<file path="config.mk">
export PLATFORM = asap7
export DESIGN_NAME = control_unit
export DESIGN_NICKNAME = d
export VERILOG_FILES = /design/src/rtl/control_unit.sv
export SDC_FILE = /design/constraint.sdc
export NUM_CORES = 1
export LEC_CHECK = 0
export BUFFER_PORTS_ARGS = -buffer_cell BUFx3_ASAP7_75t_R
export CORE_UTILIZATION = 42
export CORNER = TC
export CTS_CLUSTER_SIZE = 8
export DETAILED_ROUTE_END_ITERATION = 10
export PLACE_DENSITY = 0.77
export SYNTH_ARGS = -nofsm -noshare
export SYNTH_HDL_FRONTEND = slang
export SYNTH_SLANG_ARGS = --single-unit
</file>
<file path="constraint.sdc">
# times in ps, capacitances in fF
create_clock -name clk -period 220 [get_ports clk]
set_input_delay 44 -clock clk [delete_from_list [all_inputs] [get_ports clk]]
set_output_delay 44 -clock clk [all_outputs]
set_load 1 [all_outputs]
</file>
<file path="src/rtl/control_unit.sv">
// -----------------------------------------------------------------------------
// control_unit
//
// Instruction sequencer for the small RISC stored-program machine. It walks
// each instruction through fetch, decode and execute states. From the current
// state and the instruction register it combinationally drives the ALU
// opcode, the two bus multiplexer selects and every datapath/memory load
// strobe. The registered ALU zero flag resolves the BRZ conditional branch.
//
// Ports
//   clk          rising-edge clock
//   rst          asynchronous, active-low reset (state -> IDLE, strobes 0)
//   instruction  current instruction register contents
//                (opcode [WORD-1:WORD-4], src [3:2], dest [1:0])
//   zero         registered ALU zero flag
//   alu_opcode   opcode field of instruction, passed straight to the ALU
//   load_r       one-hot load strobe for general registers R0..R3
//   load_pc      load PC from bus_2
//   inc_pc       increment PC
//   sel_bus_1    bus_1 source: 0..3 = R0..R3, 4 = PC
//   sel_bus_2    bus_2 source: 0 = ALU_out, 1 = bus_1, 2 = mem_word
//   load_ir      load instruction register
//   load_add_r   load memory address register
//   load_reg_y   load ALU operand register Y
//   load_reg_z   load the zero-flag register
//   write        memory write strobe
//   state        current state encoding, for debug/verification
// -----------------------------------------------------------------------------
module control_unit #(
    parameter int WORD = 8,
    parameter int NREG = 4
) (
    input  logic            clk,
    input  logic            rst,
    input  logic [WORD-1:0] instruction,
    input  logic            zero,
    output logic [3:0]      alu_opcode,
    output logic [NREG-1:0] load_r,
    output logic            load_pc,
    output logic            inc_pc,
    output logic [2:0]      sel_bus_1,
    output logic [1:0]      sel_bus_2,
    output logic            load_ir,
    output logic            load_add_r,
    output logic            load_reg_y,
    output logic            load_reg_z,
    output logic            write,
    output logic [3:0]      state
);

    localparam int RSEL = $clog2(NREG);

    typedef enum logic [3:0] {
        S_IDLE = 4'd0,
        S_FET1 = 4'd1,
        S_FET2 = 4'd2,
        S_DEC  = 4'd3,
        S_EX1  = 4'd4,
        S_RD1  = 4'd5,
        S_RD2  = 4'd6,
        S_WR1  = 4'd7,
        S_WR2  = 4'd8,
        S_BR1  = 4'd9,
        S_BR2  = 4'd10,
        S_HALT = 4'd11
    } state_t;

    localparam logic [3:0] OP_NOP = 4'd0;
    localparam logic [3:0] OP_ADD = 4'd1;
    localparam logic [3:0] OP_SUB = 4'd2;
    localparam logic [3:0] OP_AND = 4'd3;
    localparam logic [3:0] OP_NOT = 4'd4;
    localparam logic [3:0] OP_RD  = 4'd5;
    localparam logic [3:0] OP_WR  = 4'd6;
    localparam logic [3:0] OP_BR  = 4'd7;
    localparam logic [3:0] OP_BRZ = 4'd8;

    localparam logic [2:0] SEL1_PC   = 3'd4;
    localparam logic [1:0] SEL2_ALU  = 2'd0;
    localparam logic [1:0] SEL2_BUS1 = 2'd1;
    localparam logic [1:0] SEL2_MEM  = 2'd2;

    state_t            state_reg;
    state_t            state_next;
    logic              run_reg;
    logic              load_dest;
    logic [RSEL-1:0]   src;
    logic [RSEL-1:0]   dest;

    assign alu_opcode = instruction[WORD-1 -: 4];
    assign src        = instruction[2*RSEL-1:RSEL];
    assign dest       = instruction[RSEL-1:0];
    assign state      = state_reg;

    // run_reg holds the sequencer in IDLE for one full cycle after reset
    // release, so the first FET1 lands on the second rising edge and the
    // asynchronous deassertion has a whole cycle to settle.
    always_ff @(posedge clk or negedge rst) begin
        if (!rst) begin
            state_reg <= S_IDLE;
            run_reg   <= 1'b0;
        end else begin
            state_reg <= state_next;
            run_reg   <= 1'b1;
        end
    end

    // Register load strobes are decoded from a single enable and dest, so at
    // most one bit can ever be set.
    generate
        for (genvar gi = 0; gi < NREG; gi++) begin : g_load_r
            assign load_r[gi] = load_dest && (dest == RSEL'(gi));
        end
    endgenerate

    always_comb begin
        state_next = state_reg;
        sel_bus_1  = 3'd0;
        sel_bus_2  = SEL2_ALU;
        load_dest  = 1'b0;
        load_pc    = 1'b0;
        inc_pc     = 1'b0;
        load_ir    = 1'b0;
        load_add_r = 1'b0;
        load_reg_y = 1'b0;
        load_reg_z = 1'b0;
        write      = 1'b0;

        case (state_reg)
            S_IDLE: begin
                if (run_reg) begin
                    state_next = S_FET1;
                end
            end

            S_FET1: begin
                sel_bus_1  = SEL1_PC;
                sel_bus_2  = SEL2_BUS1;
                load_add_r = 1'b1;
                state_next = S_FET2;
            end

            S_FET2: begin
                sel_bus_2  = SEL2_MEM;
                load_ir    = 1'b1;
                inc_pc     = 1'b1;
                state_next = S_DEC;
            end

            S_DEC: begin
                case (alu_opcode)
                    OP_NOP: begin
                        state_next = S_FET1;
                    end
                    OP_ADD, OP_SUB, OP_AND: begin
                        sel_bus_1  = 3'(src);
                        sel_bus_2  = SEL2_BUS1;
                        load_reg_y = 1'b1;
                        state_next = S_EX1;
                    end
                    OP_NOT: begin
                        sel_bus_1  = 3'(src);
                        sel_bus_2  = SEL2_ALU;
                        load_reg_z = 1'b1;
                        load_dest  = 1'b1;
                        state_next = S_FET1;
                    end
                    OP_RD, OP_WR, OP_BR: begin
                        sel_bus_1  = SEL1_PC;
                        sel_bus_2  = SEL2_BUS1;
                        load_add_r = 1'b1;
                        if (alu_opcode == OP_RD) begin
                            state_next = S_RD1;
                        end else if (alu_opcode == OP_WR) begin
                            state_next = S_WR1;
                        end else begin
                            state_next = S_BR1;
                        end
                    end
                    OP_BRZ: begin
                        if (zero) begin
                            sel_bus_1  = SEL1_PC;
                            sel_bus_2  = SEL2_BUS1;
                            load_add_r = 1'b1;
                            state_next = S_BR1;
                        end else begin
                            // Not taken: step the PC past the target word.
                            inc_pc     = 1'b1;
                            state_next = S_FET1;
                        end
                    end
                    default: begin
                        state_next = S_HALT;
                    end
                endcase
            end

            // The ALU sees Reg_Y (src) on data_2 and bus_1 (dest) on data_1.
            S_EX1: begin
                sel_bus_1  = 3'(dest);
                sel_bus_2  = SEL2_ALU;
                load_reg_z = 1'b1;
                load_dest  = 1'b1;
                state_next = S_FET1;
            end

            S_RD1: begin
                sel_bus_2  = SEL2_MEM;
                load_add_r = 1'b1;
                inc_pc     = 1'b1;
                state_next = S_RD2;
            end

            S_RD2: begin
                sel_bus_2  = SEL2_MEM;
                load_dest  = 1'b1;
                state_next = S_FET1;
            end

            S_WR1: begin
                sel_bus_2  = SEL2_MEM;
                load_add_r = 1'b1;
                inc_pc     = 1'b1;
                state_next = S_WR2;
            end

            S_WR2: begin
                sel_bus_1  = 3'(src);
                write      = 1'b1;
                state_next = S_FET1;
            end

            S_BR1: begin
                sel_bus_2  = SEL2_MEM;
                load_add_r = 1'b1;
                state_next = S_BR2;
            end

            S_BR2: begin
                sel_bus_2  = SEL2_MEM;
                load_pc    = 1'b1;
                state_next = S_FET1;
            end

            S_HALT: begin
                state_next = S_HALT;
            end

            default: begin
                state_next = S_HALT;
            end
        endcase
    end

endmodule

</file>
== After elaboration in Yosys (flattened, before gate mapping) ==
Index checks and enable logic that the tools add are counted.
Operators by class
  eq/ne operators: 22
  mux-type cells: 26
  reductions and logical operators: 17
Operators with widths (count)
  4-bit by 3-bit == test with 1-bit output, second input constant: 8
  4-bit case mux with 8 select lines: 1
  4-bit by 2-bit == test with 1-bit output, second input constant: 4
  4-bit == test, second input constant: 4
  4-bit 2-to-1 mux: 4
  4-bit case mux with 4 select lines: 1
  1-bit case mux with 2 select lines: 6
  3-bit case mux with 4 select lines: 1
  4-bit OR reduction: 3
  6-bit OR reduction: 2
  1-bit 2-to-1 mux: 10
  3-bit case mux with 3 select lines: 1
  3-bit OR reduction: 3
  4-bit by 1-bit == test with 1-bit output, second input constant: 2
  4-bit zero test: 2
  2-bit case mux with 3 select lines: 1
  2-bit == test, second input constant: 2
  1-bit logical AND: 4
  2-bit OR reduction: 2
  3-bit 2-to-1 mux: 1
  2-bit by 1-bit == test with 1-bit output, second input constant: 1
  2-bit zero test: 1
  2-bit inequality test, second input constant: 1
Storage, ports and cells
  flip-flop bits (word level): 5
  output and inout port bits: 24
  logic and storage cells: 67

== Depth between registers and ports, before layout ==
Gate-level depths: netlist (run 1).
  depth after elaboration: 5
  gate-level depth with buffers: 4

== Worst setup path after synthesis (run 1) ==
Ideal clock, no wire load.
  path type: register to output
  from: register state_reg[0] (netlist: state[0])
  to: output port load_r[0]
  data arrival time: 200.5 ps
  data required time: 176.0 ps
  slack: -24.5 ps
  stages on the path, launching flop included: 5
  cell sequence: DFFASRHQNx1 NOR2x1 AND3x1 AO32x1 AND3x2
On the way
  longest elaborated chain between the ends: 4
  elaborated cells between the ends (all ways): 6
  those cells by class: 3 x eq/ne; 1 x mux; 2 x reduce/logical
RTL lines
  from (decl): line 83  | state_t state_reg;
  from (signal assigned): line 103  | state_reg <= state_next;
  4-bit by 3-bit == test with 1-bit output: line 129  | case (state_reg)
  2-bit OR reduction (no line)
  1-bit case mux with 2 select lines *: line 129
  1-bit logical AND *: line 112  | assign load_r[gi] = load_dest && (dest == RSEL'(gi));
  to (decl): line 38  | output logic [NREG-1:0] load_r,
Every way passes the cells marked *; elsewhere a longest branch is shown, timed or not.

== Final worst setup path (run 1) ==
  from: register state_reg[0] (netlist: state[0])
  to: output port load_r[1]
Same word-level chain as after synthesis.

==> summary.md, run 1 <==
| Metric | Value |
|---|---|
| Status | `finished, violations left` |
| Failing checks | `setup timing` |
| RSZ-0062 raised after global routing | `yes` |
| Pre-antenna DRT Iters | `4` |
| Vias per cell | `6.17` |
| Area leader, netlist | `DFFASRHQNx1` |
| Top FF cell, synth | `DFFASRHQNx1` |
| Worst r2r dst | `state[3]` |
| Mapped Cells | `81` |
| Initial drt markers | `24` |
| Worst R2R Path Depth | `7` |
| GRT busiest layer | `M3` |
| Net count, final | `approximately 170` |
| DIE HEIGHT | `~6.6 microns` |
| Hpwl dp | `a little over 200 microns` |
| Share of cells above drive strength 1 | `roughly two thirds` |
| Top Ports | `35` |
| Clock skew | `3.19 ps` |
| M3 Usage GRT | `between 15 and 20%` |
| Initial Util | `between 40% and 50%` |
| Reg clk slew, reported paths | `15 ps` |
| Via count | `around 1100` |
| Clock latency on the worst-skew pair | `37 ps` |
| PD cells | `roughly 26000 mW/mm^2` |
| CP max-delay cell | `DFFASRHQNx1` |
| Crit end category | `primary output` |
| Final Critical Period | `around 290 ps` |
| CP Launch Type | `flip-flop` |
| Maximum root-to-sink buffer count | `2` |
| Final period utilization | `132%` |
| Maximum vdd drop | `slightly below 0.01 V` |
| Post-synth top area share | `a little over a fifth` |
| # diodes | `0` |
| Max FFs per register | `4` |
| Gr usage total | `under 10%` |
| Worst reg2reg startpoint | `state[1]` |
| Routability Congestion | `roughly 0.54` |
| LEAKAGE | `roughly 20 nW` |
| Drt drc | `0` |
| Worst slew pin tran | `between 50 and 60 ps` |
| #FFs+latches synth | `5` |
| H-tree levels | `1` |
| Total wire length | `about 350 microns` |
| Clk root buf | `BUFx2` |
| Hold Vio Cnt, Final | `0` |
| Synth Area per Inst | `0.110 sq um` |
| YS warnings | `1` |
| Largest net degree at the start of global routing | `13` |
| First-pass GRT wire length | `~450 microns` |
| Maxcap violations | `0` |
| Crit-path cells | `NOR2x1 -> AND3x4 -> AO32x1 -> AND3x2 -> BUFx3` |
| Max-slew violation count | `0` |
| Core box area | `between 15 and 20 sq um` |
| Antenna viol nets, final | `0` |
| Sequential share of the synthesized area | `about a fifth` |
| Crit Path Max Fanout | `6` |
| Top delay family on crit path | `simple AND/OR/NAND/NOR gates` |
| WP buf/inv | `1` |
| Overall power | `0.455 mW` |
| Synthesized area | `roughly 8.9 sq um` |
| Die width | `approximately 6.6 microns` |
| Fmax achieved | `roughly 3.4 GHz` |
| CP Data Arrival Time | `around 250 ps` |
| WS Path Type | `flip-flop to primary output` |
| Post-synth cell types | `26` |
| Row cnt | `16` |
| CTS buffer count | `3` |
| Per-cell routed wire length | `between 1.5 and 2 microns` |
| Rel. slew slack | `a little over four fifths` |
| Synthesis-to-layout area growth | `99.0%` |
| Final worst slack | `-70.0 ps` |
| Flop-to-flop setup slack | `approximately 3.7 ps` |
| GR Util M2 | `roughly 15%` |
| M4 Use GR | `3.53%` |
| Slowest cell delay on critical path | `about 63 ps` |
| Top cells by count, synth | `BUFx2 (7), INVx1 (7), AND3x1 (6), NOR2x1 (6)` |
| Post-synth ARST share | `100%` |
| Min Hold Slack | `approximately 11 ps` |
| IO buf count | `34` |
| # clock sinks | `5` |
| Setup Viol. Count Final | `18` |
| Data required, critical path | `approximately 180 ps` |
| Die footprint | `roughly 44 sq um` |
| CTS tree | `built` |
| Top cells by area, synth | `DFFASRHQNx1 (21%), AO32x1 (6.6%), AND3x1 (5.9%)` |
| Vias in the first global route | `~1100` |
| HP Class | `primary input to asynchronous set/reset pin` |
| Grt total ovfl | `0` |
[worst max-delay path by stage]
stage / startpoint / end / slack [ps] / cells after the start
2_1_floorplan: state[0] / load_r[0] / -16 / 4
3_3_place_gp: state[2] / load_add_r / -22 / 5
3_5_place_dp: state[1] / load_r[3] / -25 / 5
4_1_cts: state[2] / load_add_r / -64 / 5
5_1_grt: state[1] / load_r[1] / -75 / 5
6_report: state[0] / load_r[1] / -70 / 5
[per-layer routing]
layer  up-vias  wire length [microns]
M4          12                     46
M7           -                      0
M2         603                    113
M5           0                     12
M6           0                      0
M3          95                    177
M1         431                      -
[logic make-up after synthesis]
| family | count (synthesis) | synth area share [%] |
|---|---|---|
| compound gates | 26 | 32.6 |
| buf+inv | 19 | 13.8 |
| simple gates | 30 | 31.8 |
| flops | 5 | 21.3 |
| other cells | 1 | 0.492 |
[cells in the final DEF, fill, tap and decap left out, drive strengths merged]
| cell | n |
|---|---|
| OA21 | 5 |
| OA33 | 1 |
| AO21 | 5 |
| BUF | 75 |
| NAND2 | 1 |
| AND4 | 2 |
| OAI21 | 1 |
| AND3 | 10 |
| DFFASRHQN | 5 |
| AO22 | 2 |
| AO32 | 5 |
| NOR2 | 6 |
| AND5 | 1 |
| AND2 | 5 |
| AOI21 | 2 |
| OR3 | 3 |
| OA211 | 4 |
| INV | 11 |
| AO221 | 1 |
| TIEHI | 6 |
| OR4 | 2 |
[final cells by class]
class,count,area [sq um]
Timing Repair Buffer,71,7.60
Multi-Input combinational cell,56,6.02
Sequential cell,5,1.90
Fill cell,68,1.90
Tap cell,32,0.933
Inverter,11,0.700
Clock buffer,4,0.292
Tie cell,6,0.262
[power by group]
group	internal, mW	switching (mW)	total (mW)
combinational	0.232	0.146	0.378
sequential	0.0382	0.00844	0.0466
clock	0.0182	0.0125	0.0307
[what timing repair did]
action | 4_1_cts | 5_1_grt
endpoints found under the setup margin | 19 | 21
hold endpoints to repair | 5 | 0
pin swaps | 7 | 5
hold buffers | 1 | 0
setup buffers | 9 | 10
gates resized for setup | 12 | 19
[metrics by stage]
step | TNS, ps | instance area, sq um | util (%) | cells | worst slack [ps]
2_1_floorplan | -73.5 | 9.36 | - | 86 | -15.9
3_3_place_gp | -198 | 14.6 | 74.4 | 166 | -21.7
3_5_place_dp | -238 | 14.6 | 74.4 | 166 | -25.2
4_1_cts | -865 | 16.4 | 83.6 | 179 | -64.3
5_1_grt | -961 | 17.7 | 90.3 | 185 | -74.6
6_report | -879 | 17.7 | 90.3 | 185 | -70.0
No activity file was read; power rests on OpenSTA's default activity.
==> run 2: changes to the inputs <==
--- a/config.mk
+++ b/config.mk
@@ -10,6 +10,7 @@
 export CORNER = TC
 export CTS_CLUSTER_SIZE = 8
 export DETAILED_ROUTE_END_ITERATION = 10
+export MAX_ROUTING_LAYER = M5
 export PLACE_DENSITY = 0.77
 export SYNTH_ARGS = -nofsm -noshare
 export SYNTH_HDL_FRONTEND = slang
==> run 2 against run 1 <==
- the flow still finishes with violations (setup timing)
- largest power group unchanged
- sequential share of layout area rose by 0.39 points
- critical path type unchanged
- combinational power fell by 8.2%
- clock skew fell by 0.67 ps
- non-clock buffer count fell by 1
- design area fell by 3.5%
- via count fell by 1.8%
- die area did not move
- count of clock-buffer cells in the layout did not move
==> summary.md, run 2 (synthesized netlist as in run 1, its figures left out) <==
| Metric | Value |
|---|---|
| Final worst slack | `-67.9 ps (+2.02 ps)` |
| Largest net degree at the start of global routing | `9 (-4)` |
| Data required, critical path | `176 ps (about the same)` |
| Hold Vio Cnt, Final | `0 (unchanged)` |
| RSZ-0062 raised after global routing | `yes` |
| Worst r2r dst | `state[3]` |
| Vias per cell | `6.09 (-1.2%)` |
| DIE HEIGHT | `6.60 microns (unchanged)` |
| Initial Util | `45.4% (unchanged)` |
| Fin util | `87.1% (-3.2 points)` |
| HP Class | `primary input to asynchronous set/reset pin` |
| Routability Congestion | `0.559 (+3.5%)` |
| Rel. slew slack | `80.8% (-2.8 points)` |
| LEAKAGE | `18.2 nW (-7.8%)` |
| Vias in the first global route | `1110 (+3.1%)` |
| Overall power | `0.425 mW (-6.7%)` |
| Antenna viol nets, final | `0 (unchanged)` |
| Final period utilization | `131% (-0.92 points)` |
| Worst slew pin tran | `61.4 ps (+8.98 ps)` |
| First-pass GRT wire length | `518 microns (+15%)` |
| Setup Viol. Count Final | `21 (+3)` |
| Crit end category | `primary output` |
| CP Launch Point | `state[1]` |
| Hpwl dp | `208 microns (+3.2%)` |
| Max FFs per register | `4 (unchanged)` |
| Clk root buf | `BUFx2` |
| Net count, final | `164 (-0.61%)` |
| Final Critical Period | `288 ps (-2.02 ps)` |
| CTS tree | `built` |
| Die footprint | `43.6 sq um (unchanged)` |
| Crit Path Max Fanout | `4 (-2)` |
| Maximum root-to-sink buffer count | `2 (unchanged)` |
| Clock skew | `2.52 ps (-0.672 ps)` |
| Gr usage total | `12.2% (+4.3 points)` |
| Pre-antenna DRT Iters | `3 (-1)` |
| DP Worst Slack | `-25.0 ps (+0.264 ps)` |
| IO buf count | `34 (unchanged)` |
| Worst reg2reg startpoint | `state[1]` |
| Die width | `6.60 microns (unchanged)` |
| Share of cells above drive strength 1 | `66.4% (+0.43 points)` |
| Per-cell routed wire length | `1.74 microns (-7.5%)` |
| Status | `finished, violations left` |
| Reg clk slew, reported paths | `14 ps (about the same)` |
| Top Ports | `35 (unchanged)` |
| Flop-to-flop setup slack | `-14 ps (-18 ps)` |
| Setup TNS | `-896 ps (-16.5 ps)` |
| WS Path Type | `flip-flop to primary output` |
| Maxcap violations | `0 (unchanged)` |
| H-tree levels | `1 (unchanged)` |
| Most frequent cells in the layout | `BUFx3 (55), BUFx6f (14), INVx1 (6), NOR2x1 (6), TIEHIx1 (6)` |
| Row cnt | `16 (unchanged)` |
| PD cells | `24900 mW/mm^2 (-3.2%)` |
| Initial drt markers | `49 (+100%)` |
| CP Launch Type | `flip-flop` |
| Total wire length | `321 microns (-8.0%)` |
| Synthesis-to-layout area growth | `92.0%` |
| Drt drc | `0 (unchanged)` |
| Core box area | `19.6 sq um (unchanged)` |
| Clock latency on the worst-skew pair | `37 ps (about the same)` |
| Max-slew violation count | `0 (unchanged)` |
| CTS buffer count | `3 (unchanged)` |
| Failing checks | `setup timing` |
| Worst R2R Path Depth | `8 (+1)` |
| # diodes | `0 (unchanged)` |
| # clock sinks | `5 (unchanged)` |
| Fmax achieved | `3.47 GHz (+0.70%)` |
| CP Data Arrival Time | `244 ps (-2 ps)` |
| Maximum vdd drop | `0.00768 V (-22%)` |
| Via count | `1121 (-1.8%)` |
| Most common cell after layout, fill and taps aside | `BUFx3` |
| Grt total ovfl | `0 (unchanged)` |
run 2: area by class of cell:
| cell class | instances | area, sq um |
|---|---|---|
| Sequential cell | 5 | 1.90 |
| Tie cell | 6 | 0.262 |
| Inverter | 11 | 0.627 |
| Clock buffer | 4 | 0.292 |
| Fill cell | 88 | 2.52 |
| Tap cell | 32 | 0.933 |
| Timing Repair Buffer | 70 | 6.93 |
| Multi-Input combinational cell | 56 | 6.14 |
run 2: stage by stage:
stage	cell area [sq um]	std cells	hold WS, ps
6_report	17.1	184	12.3
5_1_grt	17.1	184	12.6
4_1_cts	17.0	185	13.0
3_5_place_dp	14.6	166	37.7
3_3_place_gp	14.6	166	37.5
2_1_floorplan	9.36	86	22.8
run 2: power by group:
part	total, mW	switching, mW	internal, mW
clock	0.0300	0.0118	0.0182
sequential	0.0482	0.00998	0.0382
combinational	0.347	0.137	0.210
run 2: critical path, cell delays in order (launching register included):
cell         delay (ps)
DFFASRHQNx1          64
NOR2x1               26
AND3x4               34
AO32x1               35
AND3x2               31
BUFx3                17
run 2: how the worst max path moves through the flow:
stage / to / slack, ps / cells past startpoint
2_1_floorplan: load_r[0] / -16 / 4
3_3_place_gp: load_add_r / -22 / 5
3_5_place_dp: load_r[1] / -25 / 5
4_1_cts: load_r[1] / -63 / 5
5_1_grt: load_r[2] / -72 / 5
6_report: load_r[1] / -68 / 5
run 2: repair_timing:
| item | 4_1_cts | 5_1_grt |
|---|---|---|
| gates resized for setup | 17 | 6 |
| pin swaps | 10 | 8 |
| setup endpoints to repair | 20 | 22 |
| endpoints found under the hold margin | 5 | 0 |
| cloned | 0 | 0 |
| setup buffers | 15 | 4 |
| hold buffers | 1 | 0 |
run 2: metal layers:
metal | track usage [%] | up-vias | part of all wire [%] | wire length [microns]
M4 | 3.04 | 14 | 13 | 41
M2 | 18.9 | 576 | 33 | 107
M6 | - | 0 | 0 | 0
M7 | - | - | 0 | 0
M1 | - | 429 | - | -
M3 | 21.6 | 102 | 51 | 163
M5 | 1.51 | 0 | 2.5 | 8
==> run 3: changes to the inputs <==
--- a/config.mk
+++ b/config.mk
@@ -6,12 +6,13 @@
 export NUM_CORES = 1
 export LEC_CHECK = 0
 export BUFFER_PORTS_ARGS = -buffer_cell BUFx3_ASAP7_75t_R
-export CORE_UTILIZATION = 42
+export CORE_UTILIZATION = 43
 export CORNER = TC
+export CTS_BUF_LIST = BUFx8_ASAP7_75t_R
 export CTS_CLUSTER_SIZE = 8
 export DETAILED_ROUTE_END_ITERATION = 10
 export MAX_ROUTING_LAYER = M5
-export PLACE_DENSITY = 0.77
+export PLACE_DENSITY = 0.78
 export SYNTH_ARGS = -nofsm -noshare
 export SYNTH_HDL_FRONTEND = slang
 export SYNTH_SLANG_ARGS = --single-unit
==> run 3 against run 2 <==
- the flow still finishes with violations (setup timing)
- utilization is 0.76 points lower
- largest power group unchanged
- flip-flop and latch count stayed put
- global-route usage fell by 0.96 points
- count of clock-buffer cells in the layout shrank 1
- register-to-register slack improved by 5 ps
- wire length down 7.8%
- clock power grew 99%
- total power rose by 2.3%
- critical path type unchanged
- critical endpoint is now load_add_r
- worst hold slack worse by 2.9 ps
- die area is 1.6% lower
- sequential power is 2% lower
- sequential share of layout area grew 0.23 points
==> summary.md, run 3 (synthesized netlist as in run 1, its figures left out) <==
| Metric | Value |
|---|---|
| Net count, final | `159 (-3.0%)` |
| Max-slew violation count | `0 (unchanged)` |
| Clock latency on the worst-skew pair | `41 ps (+4 ps)` |
| Top Ports | `35 (unchanged)` |
| Row cnt | `16 (unchanged)` |
| Final period utilization | `132% (+0.96 points)` |
| M3 Usage GRT | `19.5% (-2.0 points)` |
| Vias in the first global route | `1037 (-6.6%)` |
| GR Util M2 | `16.9% (-2.0 points)` |
| Routability Congestion | `0.564 (+0.84%)` |
| Most common cell after layout, fill and taps aside | `BUFx3` |
| HP Class | `primary input to asynchronous set/reset pin` |
| GRT busiest layer | `M3` |
| Maxcap violations | `0 (unchanged)` |
| Hold Vio Cnt, Final | `0 (unchanged)` |
| # clock sinks | `5 (unchanged)` |
| CTS buffer count | `3 (unchanged)` |
| Initial Util | `45.9% (+0.55 points)` |
| Antenna viol nets, final | `0 (unchanged)` |
| Die footprint | `42.9 sq um (-1.6%)` |
| Setup Viol. Count Final | `19 (-9.5%)` |
| Vias per cell | `5.99 (-1.6%)` |
| First-pass GRT wire length | `469 microns (-9.5%)` |
| Crit end category | `primary output` |
| Via count | `1073 (-4.3%)` |
| Status | `finished, violations left` |
| Clock skew | `0.889 ps (-1.63 ps)` |
| H-tree levels | `1 (unchanged)` |
| Reg clk slew, reported paths | `10 ps (-4 ps)` |
| CP Launch Type | `flip-flop` |
| Fill cell count | `97 (+10%)` |
| Largest net degree at the start of global routing | `13 (+4)` |
| Gr usage total | `11.3% (-0.96 points)` |
| Overall power | `0.435 mW (+2.3%)` |
| Max FFs per register | `4 (unchanged)` |
| IO buf count | `34 (unchanged)` |
| WS Path Type | `flip-flop to primary output` |
| Failing checks | `setup timing` |
| Hpwl dp | `205 microns (-1.5%)` |
| Per-cell routed wire length | `1.65 microns (-5.2%)` |
| Rel. slew slack | `82.9% (+2.1 points)` |
| Post-route design area | `16.7 sq um (-2.0%)` |
| Die width | `6.55 microns (-0.82%)` |
| Final worst slack | `-70.1 ps (-2.11 ps)` |
| Data required, critical path | `176 ps (about the same)` |
| Final Critical Period | `290 ps (+2.11 ps)` |
| Maximum vdd drop | `0.00932 V (+21%)` |
| Drt drc | `0 (unchanged)` |
| Total wire length | `296 microns (-7.8%)` |
| Synthesis-to-layout area growth | `88.0%` |
| Most frequent cells in the layout | `BUFx3 (50), BUFx6f (14), INVx1 (7), NOR2x1 (6), TIEHIx1 (6)` |
| Maximum root-to-sink buffer count | `2 (unchanged)` |
| Core box area | `19.4 sq um (-1.2%)` |
| Initial drt markers | `12 (-76%)` |
| PD cells | `26000 mW/mm^2 (+4.5%)` |
| CP Data Arrival Time | `246 ps (+2 ps)` |
| RSZ-0062 raised after global routing | `yes` |
| Clk root buf | `BUFx8` |
| Fmax achieved | `3.45 GHz (-0.73%)` |
| Worst slew pin tran | `54.7 ps (-6.69 ps)` |
| DIE HEIGHT | `6.55 microns (-0.82%)` |
| Pre-antenna DRT Iters | `2 (-1)` |
| CTS tree | `built` |
| M4 Use GR | `3.30% (+0.26 points)` |
| Post-Place Cell Area | `14.4 sq um (-1.2%)` |
| Crit Path Max Fanout | `9 (+5)` |
| # diodes | `0 (unchanged)` |
| Grt total ovfl | `0 (unchanged)` |
| LEAKAGE | `17.7 nW (-2.4%)` |
| Share of cells above drive strength 1 | `63.3% (-3.2 points)` |
[run 3: cell types whose count changed in the layout (fill, tap and decap cells not counted)]
cell and delta:
INVx1 +1, BUFx2 -4, NAND2x2 -1, INVx4 +1, NAND2x1 +1, BUFx3 -5
AND3x1 +1, INVx5 -1, BUFx8 +3, AND3x4 -1
[run 3: metrics by stage]
stage	hold WS (ps)	setup WS, ps	util (%)	setup TNS [ps]	cells
after floorplan	22.8	-15.9	-	-73.5	86
after CTS	9.73	-65.9	84.9	-906	177
after global placement	37.3	-21.2	74.4	-208	164
after detailed placement	37.6	-21.9	74.4	-216	164
after global routing	9.87	-73.4	86.4	-1001	179
final	9.38	-70.1	86.4	-916	179
[run 3: path summary, 6_finish.rpt]
check | startpoint | depth (start not counted) | to | slack, ps
max | state[2] | 5 | load_add_r | -70
min | rst | 2 | state[2] | 9
max reg2reg | state[1] | 8 | state[3] | -9
min reg2reg | run_reg | 2 | state[0] | 92
max in group asynchronous | rst | 2 | run_reg | 197
min in group clk | instruction[7] | 5 | state[2] | 68
[run 3: critical path, stage by stage (launching register included)]
cell         delay (ps)
DFFASRHQNx1          74
BUFx3                37
NAND2x1              17
AO21x1               25
OA211x2              31
BUFx3                20
[run 3: cell type report]
type | instances | area [sq um] | area share, %
Tie cell | 6 | 0.262 | 1.57
Inverter | 11 | 0.612 | 3.66
Clock buffer | 3 | 0.525 | 3.14
Tap cell | 32 | 0.933 | 5.58
Multi-Input combinational cell | 56 | 5.96 | 35.7
Clock inverter | 1 | 0.0437 | 0.262
Timing Repair Buffer | 65 | 6.49 | 38.8
Sequential cell | 5 | 1.90 | 11.3
[run 3: what timing repair did]
action                                 in CTS  in global routing
hold buffers                                1                  0
endpoints found under the hold margin       5                  0
setup endpoints to repair                  17                 22
setup buffers                               8                  6
pin swaps                                  10                  3
resized for setup                          15                  5
[run 3: power breakdown]
part	switching [mW]	internal, mW
Clock	0.0130	0.0467
Sequential	0.00891	0.0383
Combinational	0.130	0.198
[run 3: routing by layer]
metal	part of all wire [%]	wire length (microns)
M7	0	0
M5	2.0	6
M2	35	105
M6	0	0
M3	51	152
M4	11	32
